**src/rtl/lbm_stream_sel.sv**
```systemverilog
// Raster-scan sequencer that feeds the LBM streaming select mux: it registers the three candidate values and the mux code.
// Define LBM_STREAM_SEL_STATS_EN to add the per-sweep wall_count output.
module lbm_stream_sel #(
  parameter int DATA_WIDTH = 64,
  parameter int NX         = 16,
  parameter int NY         = 16,
  parameter int XW         = $clog2(NX),
  parameter int YW         = $clog2(NY)
) (
  input  logic                         Clk,
  input  logic                         Reset_n,
  input  logic                         start,
  input  logic                         in_valid,
  output logic                         in_ready,
  input  logic signed [DATA_WIDTH-1:0] f_stream,
  input  logic signed [DATA_WIDTH-1:0] f_bounce,
  input  logic signed [DATA_WIDTH-1:0] f_inlet,
  input  logic                         wall_flag,
  output logic                         out_valid,
  input  logic                         out_ready,
  output logic signed [DATA_WIDTH-1:0] Din0,
  output logic signed [DATA_WIDTH-1:0] Din1,
  output logic signed [DATA_WIDTH-1:0] Din2,
  output logic [1:0]                   select,
  output logic [XW-1:0]                node_x,
  output logic [YW-1:0]                node_y,
  output logic                         busy,
  output logic                         done
`ifdef LBM_STREAM_SEL_STATS_EN
  ,
  output logic [$clog2(NX*NY+1)-1:0]   wall_count
`endif
);

  typedef enum logic [1:0] {
    IDLE  = 2'd0,
    RUN   = 2'd1,
    DRAIN = 2'd2,
    DONE  = 2'd3
  } state_t;

  localparam logic [1:0] SEL_INTERIOR = 2'b00;
  localparam logic [1:0] SEL_BOUNCE   = 2'b01;
  localparam logic [1:0] SEL_INLET    = 2'b10;

  state_t        state, state_nxt;
  logic [XW-1:0] x;
  logic [YW-1:0] y;
  logic          accept;
  logic          consume;
  logic          x_last;
  logic          last_node;
  logic          sweep_start;
  logic [1:0]    sel_nxt;

  // The output stage accepts a new node whenever it is empty or being emptied this cycle.
  assign in_ready    = Reset_n && (state == RUN) && (!out_valid || out_ready);
  assign accept      = in_valid && in_ready;
  assign consume     = out_valid && out_ready;
  assign x_last      = (x == XW'(NX - 1));
  assign last_node   = x_last && (y == YW'(NY - 1));
  assign sweep_start = start && ((state == IDLE) || (state == DONE));
  assign busy        = (state == RUN) || (state == DRAIN);

  // Wall takes priority over the inlet column.
  always_comb begin
    sel_nxt = SEL_INTERIOR;
    if (wall_flag)      sel_nxt = SEL_BOUNCE;
    else if (x == '0)   sel_nxt = SEL_INLET;
  end

  // NOTE: every signal written here gets a default first, so no path can infer a latch.
  always_comb begin
    state_nxt = state;
    case (state)
      IDLE:    if (start) state_nxt = RUN;
      RUN:     if (accept && last_node) state_nxt = DRAIN;
      DRAIN:   if (consume) state_nxt = DONE;
      DONE:    if (start) state_nxt = RUN;
      default: state_nxt = IDLE;
    endcase
  end

  // NOTE: sequential state uses non-blocking assignments only, so every register samples pre-edge values.
  always_ff @(posedge Clk) begin
    if (!Reset_n) begin
      state     <= IDLE;
      x         <= '0;
      y         <= '0;
      out_valid <= 1'b0;
      Din0      <= '0;
      Din1      <= '0;
      Din2      <= '0;
      select    <= SEL_INTERIOR;
      node_x    <= '0;
      node_y    <= '0;
      done      <= 1'b0;
    end else begin
      state <= state_nxt;
      done  <= (state == DRAIN) && consume;

      if (sweep_start) begin
        x <= '0;
        y <= '0;
      end else if (accept) begin
        if (last_node) begin
          x <= '0;
          y <= '0;
        end else if (x_last) begin
          x <= '0;
          y <= y + YW'(1);
        end else begin
          x <= x + XW'(1);
        end
      end

      // A same-cycle consume and accept simply overwrites the stage.
      if (accept) begin
        Din0      <= f_stream;
        Din1      <= f_bounce;
        Din2      <= f_inlet;
        select    <= sel_nxt;
        node_x    <= x;
        node_y    <= y;
        out_valid <= 1'b1;
      end else if (consume) begin
        out_valid <= 1'b0;
      end
    end
  end

`ifdef LBM_STREAM_SEL_STATS_EN
  localparam int WCW = $clog2(NX*NY+1);

  always_ff @(posedge Clk) begin
    if (!Reset_n)               wall_count <= '0;
    else if (sweep_start)       wall_count <= '0;
    else if (accept && wall_flag) wall_count <= wall_count + WCW'(1);
  end
`endif

endmodule

```
**config.mk**
```make
export PLATFORM = asap7
export DESIGN_NAME = lbm_stream_sel
export DESIGN_NICKNAME = d
export VERILOG_FILES = /design/src/rtl/lbm_stream_sel.sv
export SDC_FILE = /design/constraint.sdc
export NUM_CORES = 1
export LEC_CHECK = 0
export ABC_AREA = 1
export BUFFER_PORTS_ARGS = -buffer_cell BUFx2_ASAP7_75t_R
export CORE_MARGIN = 1.2
export CORE_UTILIZATION = 35
export CORNER = BC
export DETAILED_ROUTE_END_ITERATION = 10
export PLACE_DENSITY = 0.61
export REMOVE_ABC_BUFFERS = 1
export SYNTH_ARGS = -nofsm -noshare
export SYNTH_HDL_FRONTEND = slang
export SYNTH_SLANG_ARGS = --single-unit
```
**constraint.sdc**
```tcl
# times in ps, capacitances in fF
create_clock -name Clk -period 221 [get_ports Clk]
set_clock_uncertainty 15 [all_clocks]
set_input_delay 44.2 -clock Clk [delete_from_list [all_inputs] [get_ports Clk]]
set_output_delay 44.2 -clock Clk [all_outputs]
set_load 0.5 [all_outputs]
```
==> results.md, run 1 <==
- Cell Pwr Density: between 15000 and 20000 nW/µm²
- Clock Pin Slew Worst Setup and Hold Paths: around 12 ps
- Most used routing layer: M2
- Gate power share: 0.238
- P_int: 0.00278 W
- Worst Hold Class: in -> reg
- Sequential area share after synthesis: 0.450
- CP most frequent cell: INVx2
- Sw frac: 0.255
- Insertion delay to the later sink of the worst-skew pair: 74 ps
- Final instance area: ~250 µm²
- Worst-path cell chain: INVx2, NAND2x2, AND2x4, INVx2, BUFx3
- CTS buffer count: 26
- Setup ws final: -16.6 ps
- Hold Vio Cnt, Final: 0
- Vias: between 10000 and 15000
- Synth Cell Area: about 140 µm²
- Final WL: 5000 µm
- Mean Syn Cell Area: roughly 0.12 µm²
- Post-synth top area cell: DFFHQNx1
- Syn. warnings: 1
- Slew @ Worst Pin: roughly 67 ps
- Final Cycle Share: 1.07
- Cell count after synthesis: 1161
- Run status: finished, violations left
- Gr ovfl total: 0
- Main synth FF type: DFFHQNx1
- CTS tree: done
- CP startpoint kind: flop
- Slew Viols, Final: 0
- Global-route wire length before repair: 5830 µm
- Port bufs: 403
- Gr usage total: 0.0875
- RSZ-0062 raised after global routing: true
- DIE AREA: ~500 µm²
- Largest net degree at the start of global routing: 34
- Asr flop ratio synth: 0
- H-tree depth: 1
- Grt M3 use: 0.175
- Final min period: roughly 240 ps
- Slowest stage delay, CP: between 40 and 50 ps
- Clk Tree Root Cell: BUFx4
- Switch Pwr: 0.000953 W
- Share of layout cells above drive strength 1: 0.565
- Count of different cell masters after synthesis: 23
- Critical Path RT: between 150 and 200 ps
- Worst slack, placed: 6.55 ps
- GPL Wtd Cong: 0.554
- Avg WL per Cell: 2.03 µm
- Post-detail-place hpwl: between 2000 and 3000 µm
- Crit-path max FO: 3
- Clock sink total: 214
- Die Width: 22.3 µm
- Area growth, synth to finish: 79.3%
- Site Rows: 73
- Top cell type's share of synthesized area: 0.450
- Worst path bufs/invs: 3
- Largest delay share family, worst path: flip-flops
- Critical path endpoint category: output port
- Starting density of the core: 0.355
- Synth area leaders: DFFHQNx1 (45%), NOR2x1 (25%), AO21x1 (12%)
- Leakage: approximately 170 nW
- Max Cap Viol: 0
- F_max: 4210 MHz
- Antenna diode count: 0
- Final core utilization: 0.636
- CP max stage cell: DFFHQNx1
- Net count, final: 2493
- Core footprint: 391 µm²
- Vias in the first global route: 12029
- DR DRC count: 0
- Post-route ant nets: 0
- Finish-stage setup viols: 172
- DIE HEIGHT: 22.3 µm
- Sequential share of power: 0.432
- Top post-synthesis cells by count: NOR2x1 (404), INVx1 (222), DFFHQNx1 (214)
- IR Drop Worst-Case VDD: a little over 5 mV
- M4 usage: 0.0370
- Placed Area: ~170 µm²
- Slew Limit Headroom: 0.790
- Number of synthesized register bits: 214
- Failing checks: negative setup slack
- Most frequent cell after synthesis: NOR2x1
- M2 Use GR: 0.184
- Routed vias/inst: 5.87
- Crit Path Class: reg -> out
- DRT iter0 DRCs: 151
- Arr. time, crit path: 178 ps
- Clock Tree Buf Depth: 3
- Clock Power Share: 0.330
- DR pass1 iterations: 4
- I/O pin total: 404
-- logic make-up (layout without fill, tap and decap cells) --
kind of cell              count (synthesis)  in the layout  synth area share
and+or+nand+nor                         429            429             0.276
buffers and inverters                   291           1442             0.121
AOI/OAI and AO/OA                       225            225             0.151
DFF                                     214            214             0.450
xor gates and xnor gates                  2              2           0.00231
-- path summary, 6_finish.rpt --
path	startpoint	end	slack, ps	cells after the start
max	state[1]	busy	-17	5
min	f_stream[55]	Din0[55]	4	6
max reg2reg	state[1]	Din0[59]	-15	11
min reg2reg	x[2]	node_x[2]	29	1
-- registers in the layout, indices dropped and copies added, names as in the netlist --
register and flops:
node_y 4, Din0 64, select 2, Din2 64
state 2, done 1, node_x 4, x 4
Din1 64, y 4, out_valid 1
-- metrics by stage --
stage | power [W] | instances | setup TNS (ps) | hold slack [ps]
2_1_floorplan | 0.00201 | 1093 | -88045 | 26.6
3_3_place_gp | 0.00212 | 1685 | 0 | 27.9
3_5_place_dp | 0.00212 | 1685 | 0 | 28.3
4_1_cts | 0.00347 | 2084 | -275 | -31.2
5_1_grt | 0.00383 | 2458 | -2440 | 0.278
6_report | 0.00374 | 2458 | -1017 | 3.82
-- power by group through the flow --
stage,registers [W],logic (W),clock network [W]
4_1_cts,0.00161,0.000613,0.00124
3_3_place_gp,0.00165,0.000467,0
3_5_place_dp,0.00165,0.000468,0
2_1_floorplan,0.00165,0.000360,0
5_1_grt,0.00162,0.000922,0.00129
6_report,0.00161,0.000891,0.00123
-- placed cells by master (no fill, tap or decap), drive strengths merged --
cell type / synthesis / final
NAND2: 11 / 11
AND3: 1 / 1
NOR2: 405 / 405
NAND3: 6 / 6
INV: 223 / 223
OA21: 3 / 3
AOI21: 12 / 12
BUF: 68 / 1219
XOR2: 2 / 2
AND4: 2 / 2
NOR3: 1 / 1
OAI21: 10 / 10
DFFHQN: 214 / 214
AOI211: 6 / 6
AND2: 3 / 3
AO21: 194 / 194
-- worst min-delay path: stages --
cell and delay (ps):
BUFx2 10, BUFx2 12, BUFx2 12, BUFx2 14
NOR2x2 6, NOR2x1 6
-- timing repair --
item,CTS,global route
hold buffers,348,282
hold endpoints to repair,209,208
gates cloned,0,43
pin swaps,13,69
resized for setup,15,268
setup buffers,7,52
setup endpoints to repair,2,201
-- final cells by class --
| type | count | area (µm²) |
|---|---|---|
| Tap cell | 146 | 4.26 |
| Clock buffer | 45 | 6.28 |
| Inverter | 223 | 9.86 |
| Timing Repair Buffer | 1174 | 102 |
| Sequential cell | 214 | 62.4 |
| Multi-Input combinational cell | 656 | 63.7 |
| Fill cell | 1525 | 142 |
-- layer usage --
| layer | routed length (µm) | vias to the layer above |
|---|---|---|
| M6 | 0 | 0 |
| M4 | 545 | 289 |
| M3 | 2540 | 1094 |
| M1 | - | 5718 |
| M5 | 273 | 0 |
| M7 | 0 | - |
| M2 | 1630 | 7319 |
Note: power is estimated with default switching activity, not from simulation.
==> inputs of run 2 (changes only) <==
--- a/config.mk
+++ b/config.mk
@@ -10,6 +10,7 @@
 export CORE_MARGIN = 1.2
 export CORE_UTILIZATION = 35
 export CORNER = BC
+export CTS_BUF_LIST = BUFx8_ASAP7_75t_R
 export DETAILED_ROUTE_END_ITERATION = 10
 export PLACE_DENSITY = 0.61
 export REMOVE_ABC_BUFFERS = 1
==> run 2 against run 1 <==
Effect of this change: via count decreased by 15%; global-route usage decreased by 0.070 points; highest routed layer unchanged; maximum frequency increased by 5.6%; the run still ends with negative setup slack unresolved; die area unchanged.
==> results.md, run 2 (synthesis results as in run 1) <==
- Critical path endpoint category: output port
- Final WL: 3760 µm
- Slew Limit Headroom: 0.796
- Clock Tree Buf Depth: 3
- Slew Viols, Final: 0
- Gr usage total: 0.0868
- Post-detail-place hpwl: between 2000 and 3000 µm
- Core footprint: 391 µm²
- Clock sink total: 214
- DR pass1 iterations: 4
- Final min period: between 200 and 250 ps
- Port bufs: between 400 and 500
- Area growth, synth to finish: 52.2%
- Clock Pin Slew Worst Setup and Hold Paths: 11 ps
- Worst path bufs/invs: 3
- Final Non-Filler Cells: 2157
- GPL Wtd Cong: 0.554
- Commonest non-fill, non-tap cell in the layout: BUFx2
- DIE HEIGHT: 22.3 µm
- Final Cycle Share: 1.02
- Routed vias/inst: ~5.7
- Insertion delay to the later sink of the worst-skew pair: 62 ps
- Run status: finished, violations left
- Vias: 12268
- Total power: 0.00350 W
- Layout fillers: between 1500 and 2000
- CP startpoint kind: flop
- Largest registers: Din0 (64), Din1 (64), Din2 (64)
- Hold Vio Cnt, Final: 0
- Crit-path max FO: 3
- Starting density of the core: 0.355
- Inst Count DP: 1685
- Slowest stage delay, CP: 49 ps
- F_max: 4440 MHz
- H-tree depth: 1
- DIE AREA: between 400 and 500 µm²
- Post-route ant nets: 0
- Final core utilization: 0.540
- Setup ws final: -4.03 ps
- Global-route wire length before repair: 5790 µm
- DRT iter0 DRCs: roughly 120
- RSZ-0062 raised after global routing: true
- Max Cap Viol: 0
- Critical Path RT: 162 ps
- Die Width: 22.3 µm
- Hold_ws: 3.35 ps
- CP most frequent cell: INVx2
- Setup tns final: -12.7 ps
- CP max stage cell: DFFHQNx1
- Clk Tree Root Cell: BUFx8
- Worst Hold Class: in -> reg
- Finish-stage setup viols: 9
- Crit Path Class: reg -> out
- CTS buffer count: 26
- DR DRC count: 0
- Cell Pwr Density: between 15000 and 20000 nW/µm²
- Commonest non-fill, non-tap cells in the layout: BUFx2 (796), NOR2x1 (401), INVx1 (229), DFFHQNx1 (214), AO21x1 (194)
- Vias in the first global route: 11932
- Failing checks: negative setup slack
- Site Rows: 73
- Worst-path cell chain: INVx2, NAND2x2, AND2x4, INVx2, BUFx3
- Net count, final: between 2000 and 2500
- Avg WL per Cell: roughly 1.7 µm
- Slew @ Worst Pin: 65.2 ps
- Arr. time, crit path: 166 ps
- Gr ovfl total: 0
- Antenna diode count: 0
- Largest delay share family, worst path: flip-flops
- I/O pin total: just over 400
- CTS tree: done
- Share of layout cells above drive strength 1: 0.461
- Largest net degree at the start of global routing: 34
- Leakage: approximately 130 nW
- IR Drop Worst-Case VDD: roughly 5.8 mV
run 2: cell count changes in the layout (fill, tap and decap cells not counted), sizes merged:
cell / previous run / this run
BUF: 1219 / 907
INV: 223 / 234
run 2: path summary, 6_finish.rpt:
check,endpoint,start,cells after the start,slack [ps]
worst max-delay path,busy,state[1],5,-4
worst min-delay path,Din0[9],f_stream[9],5,3
worst max register to register,Din1[53],state[1],8,-2
worst min register to register,node_x[2],x[2],1,29
run 2: cell type report:
class / instances / area (µm²) / area share
repair buffers: 873 / 68.3 / 0.324
clock buffers: 34 / 5.95 / 0.0282
multi-input cells: 656 / 59.7 / 0.283
flip-flops and latches: 214 / 62.4 / 0.296
well taps: 146 / 4.26 / 0.0202
clock inverters: 11 / 0.496 / 0.00235
inverters: 223 / 9.83 / 0.0466
run 2: repair_timing:
item / in CTS / in global routing
endpoints found under the setup margin: 2 / 46
pin swaps: 3 / 5
gates cloned: 0 / 4
setup buffers: 5 / 17
endpoints found under the hold margin: 209 / 38
hold buffers: 348 / 64
resized for setup: 3 / 41
run 2: worst reg2reg max path: cells and delay by family (launching register included):
kind / cells / stage delay [ps]
AND/OR/NAND/NOR: 5 / 76
buffers and inverters: 3 / 75
flip-flops: 1 / 48
run 2: per-stage QoR:
| step | area, µm² | setup WS, ps |
|---|---|---|
| finish | 211 | -4.03 |
| global route | 211 | -12.2 |
| CTS | 203 | -13.8 |
| detailed placement | 170 | 6.55 |
| global placement | 170 | 9.46 |
| floorplan | 132 | -426 |
run 2: routing by layer:
metal  routed length, µm  vias up  track usage
M5                   228        0       0.0310
M3                  1730      757        0.173
M2                  1390     6131        0.184
M6                     0        0            0
M1                     -     5116            -
M4                   412      264       0.0364
M7                     0        -            0
run 2: where the power goes:
group | switching [W] | internal (W) | leakage (nW)
clock | 0.000531 | 0.000701 | 5.37
combinational | 0.000281 | 0.000371 | 88.6
sequential | 0.0000418 | 0.00157 | 35.0
==> inputs of run 3 (changes only) <==
--- a/config.mk
+++ b/config.mk
@@ -12,7 +12,7 @@
 export CORNER = BC
 export CTS_BUF_LIST = BUFx8_ASAP7_75t_R
 export DETAILED_ROUTE_END_ITERATION = 10
-export PLACE_DENSITY = 0.61
+export PLACE_DENSITY = 0.63
 export REMOVE_ABC_BUFFERS = 1
 export SYNTH_ARGS = -nofsm -noshare
 export SYNTH_HDL_FRONTEND = slang
==> constraint.sdc (replaced) <==
# times in ps, capacitances in fF
create_clock -name Clk -period 187 [get_ports Clk]
set_clock_uncertainty 15 [all_clocks]
set_input_delay 37.4 -clock Clk [delete_from_list [all_inputs] [get_ports Clk]]
set_output_delay 37.4 -clock Clk [all_outputs]
set_load 0.5 [all_outputs]
==> run 3 against run 2 <==
Effect of this change: the flow still finishes with violations (negative setup slack); register-to-register slack got worse by 32 ps; non-clock buffer count grew 247; combinational power grew 58%; critical path depth increased by 1; wire length increased by 30%; clock power grew 8%; largest power group unchanged; via count up 15%; die area unchanged; power is 22% higher; critical path type unchanged; design area rose by 15%.
==> results.md, run 3 (synthesis results as in run 1) <==
- IR Drop Worst-Case VDD: roughly 5.9 mV
- Share of layout cells above drive strength 1: 0.548
- DR pass1 iterations: 4
- Site Rows: 73
- Critical Path RT: 135 ps
- Gr usage total: 0.100
- Hold depth: 5
- Setup ws final: -34.9 ps
- DRT iter0 DRCs: 175
- Insertion delay to the later sink of the worst-skew pair: 64 ps
- Largest net degree at the start of global routing: 29
- Slew Limit Headroom: 0.766
- Core footprint: 391 µm²
- Setup tns final: -5093 ps
- R2R cell count: 11
- Hold Vio Cnt, Final: 0
- CTS buffer count: 26
- Failing checks: negative setup slack
- Clock sink total: 214
- Max Cap Viol: 0
- Hold Path Sink: Din0[13]
- Crit-path max FO: 2
- Clock Tree Buf Depth: 3
- Min-delay src: f_stream[13]
- Global-route wire length before repair: approximately 6600 µm
- F_max: 4510 MHz
- Arr. time, crit path: about 170 ps
- CP Launch Point: state[1]
- Final Cycle Share: 1.19
- Reg2Reg Setup Slack: -34 ps
- RSZ-0062 raised after global routing: true
- Area of the multi-input gates: 63.4 µm²
- Area growth, synth to finish: 75.6%
- Slew Viols, Final: 0
- DIE HEIGHT: ~22 µm
- Final WL: 4900 µm
- Cell Pwr Density: 17500 nW/µm²
- R2r endpoint: Din1[21]
- Finish-stage setup viols: about 210
- Vias: 14141
- Antenna diode count: 0
- Gr ovfl total: 0
- Reg2reg start: state[1]
- CTS tree: done
- Clock Pin Slew Worst Setup and Hold Paths: 12 ps
- Leakage: 169 nW
- GPL Wtd Cong: 0.546
- Final min period: 222 ps
- Worst Hold Class: in -> reg
- Layout fillers: about 1500
- I/O pin total: 404
- Commonest non-fill, non-tap cell in the layout: BUFx2
- Worst slack, placed: -19.0 ps
- Starting density of the core: 0.355
- Vias in the first global route: 12759
- DIE AREA: 497 µm²
- H-tree depth: 1
- Final core utilization: 0.623
- Slew @ Worst Pin: 75.0 ps
- Die Width: 22.3 µm
- Post-detail-place hpwl: roughly 2600 µm
- Run status: finished, violations left
- Routed vias/inst: 5.90
- Area taken by flip-flops and latches: 62.4 µm²
- Commonest non-fill, non-tap cells in the layout: BUFx2 (984), NOR2x1 (338), INVx1 (227), DFFHQNx1 (214), AO21x1 (194)
- Post-route ant nets: 0
- Port bufs: 403
- Critical path endpoint category: output port
- Largest registers: Din0 (64), Din1 (64), Din2 (64)
- Crit Path Class: reg -> out
- CP startpoint kind: flop
- Clk Tree Root Cell: BUFx8
- Avg WL per Cell: just over 2 µm
- Net count, final: about 2400
- DR DRC count: 0
run 3: cell types whose count changed in the layout (fill, tap and decap cells not counted), moves of 4 or more:
cell / previous run / this run
BUFx6f: 13 / 28
BUFx2: 796 / 984
BUFx3: 46 / 36
NOR2x2: 4 / 67
NOR2x1: 401 / 338
BUFx4f: 5 / 1
BUFx12f: 9 / 68
BUFx8: 34 / 29
run 3: layer usage:
metal	routed length (µm)	GRT usage	vias up
M7	0	0	-
M6	0	0	0
M5	281	0.0343	0
M4	466	0.0366	300
M3	2510	0.208	978
M2	1640	0.206	7260
M1	-	-	5603
run 3: final cells by class:
type	instances	area share
flip-flops and latches	214	0.256
well taps	146	0.0175
clock buffers	29	0.0208
multi-input cells	656	0.261
repair buffers	1120	0.403
inverters	223	0.0404
clock inverters	9	0.00174
run 3: through the flow:
step           std cells  instance area, µm²  power, W  hold WS [ps]
2_1_floorplan       1093                 132   0.00237          22.4
3_3_place_gp        1698                 172   0.00251          28.3
3_5_place_dp        1698                 172   0.00252          29.0
4_1_cts             2173                 225   0.00413         -25.9
5_1_grt             2397                 243   0.00437         0.106
6_report            2397                 243   0.00426          1.75
run 3: power breakdown:
group          internal (W)  switching (W)  leakage [nW]
registers           0.00185      0.0000523          35.0
logic              0.000605       0.000420           129
clock network      0.000709       0.000618          4.59
total               0.00317        0.00109           169
run 3: repair_timing:
action                                  in CTS  in global routing
resized for setup                          245                 53
pin swaps                                   47                 21
gates cloned                                53                  1
endpoints found under the hold margin      209                203
endpoints found under the setup margin     172                205
hold buffers                               363                222
setup buffers                               22                 12
run 3: critical path, cell delays in order, from the launching register on:
cell and delay [ps]:
DFFHQNx1 39, BUFx3 16, INVx2 6, NAND2x1 9, AND2x2 17, INVx1 6, BUFx3 12
run 3: worst max-delay path by stage:
stage | end | slack (ps) | cells after the start
after floorplan | node_x[3] | -460 | 6
after global placement | Din1[18] | -15 | 8
after detailed placement | Din2[50] | -19 | 8
after CTS | busy | -42 | 6
after global routing | Din0[53] | -44 | 11
final | busy | -35 | 6
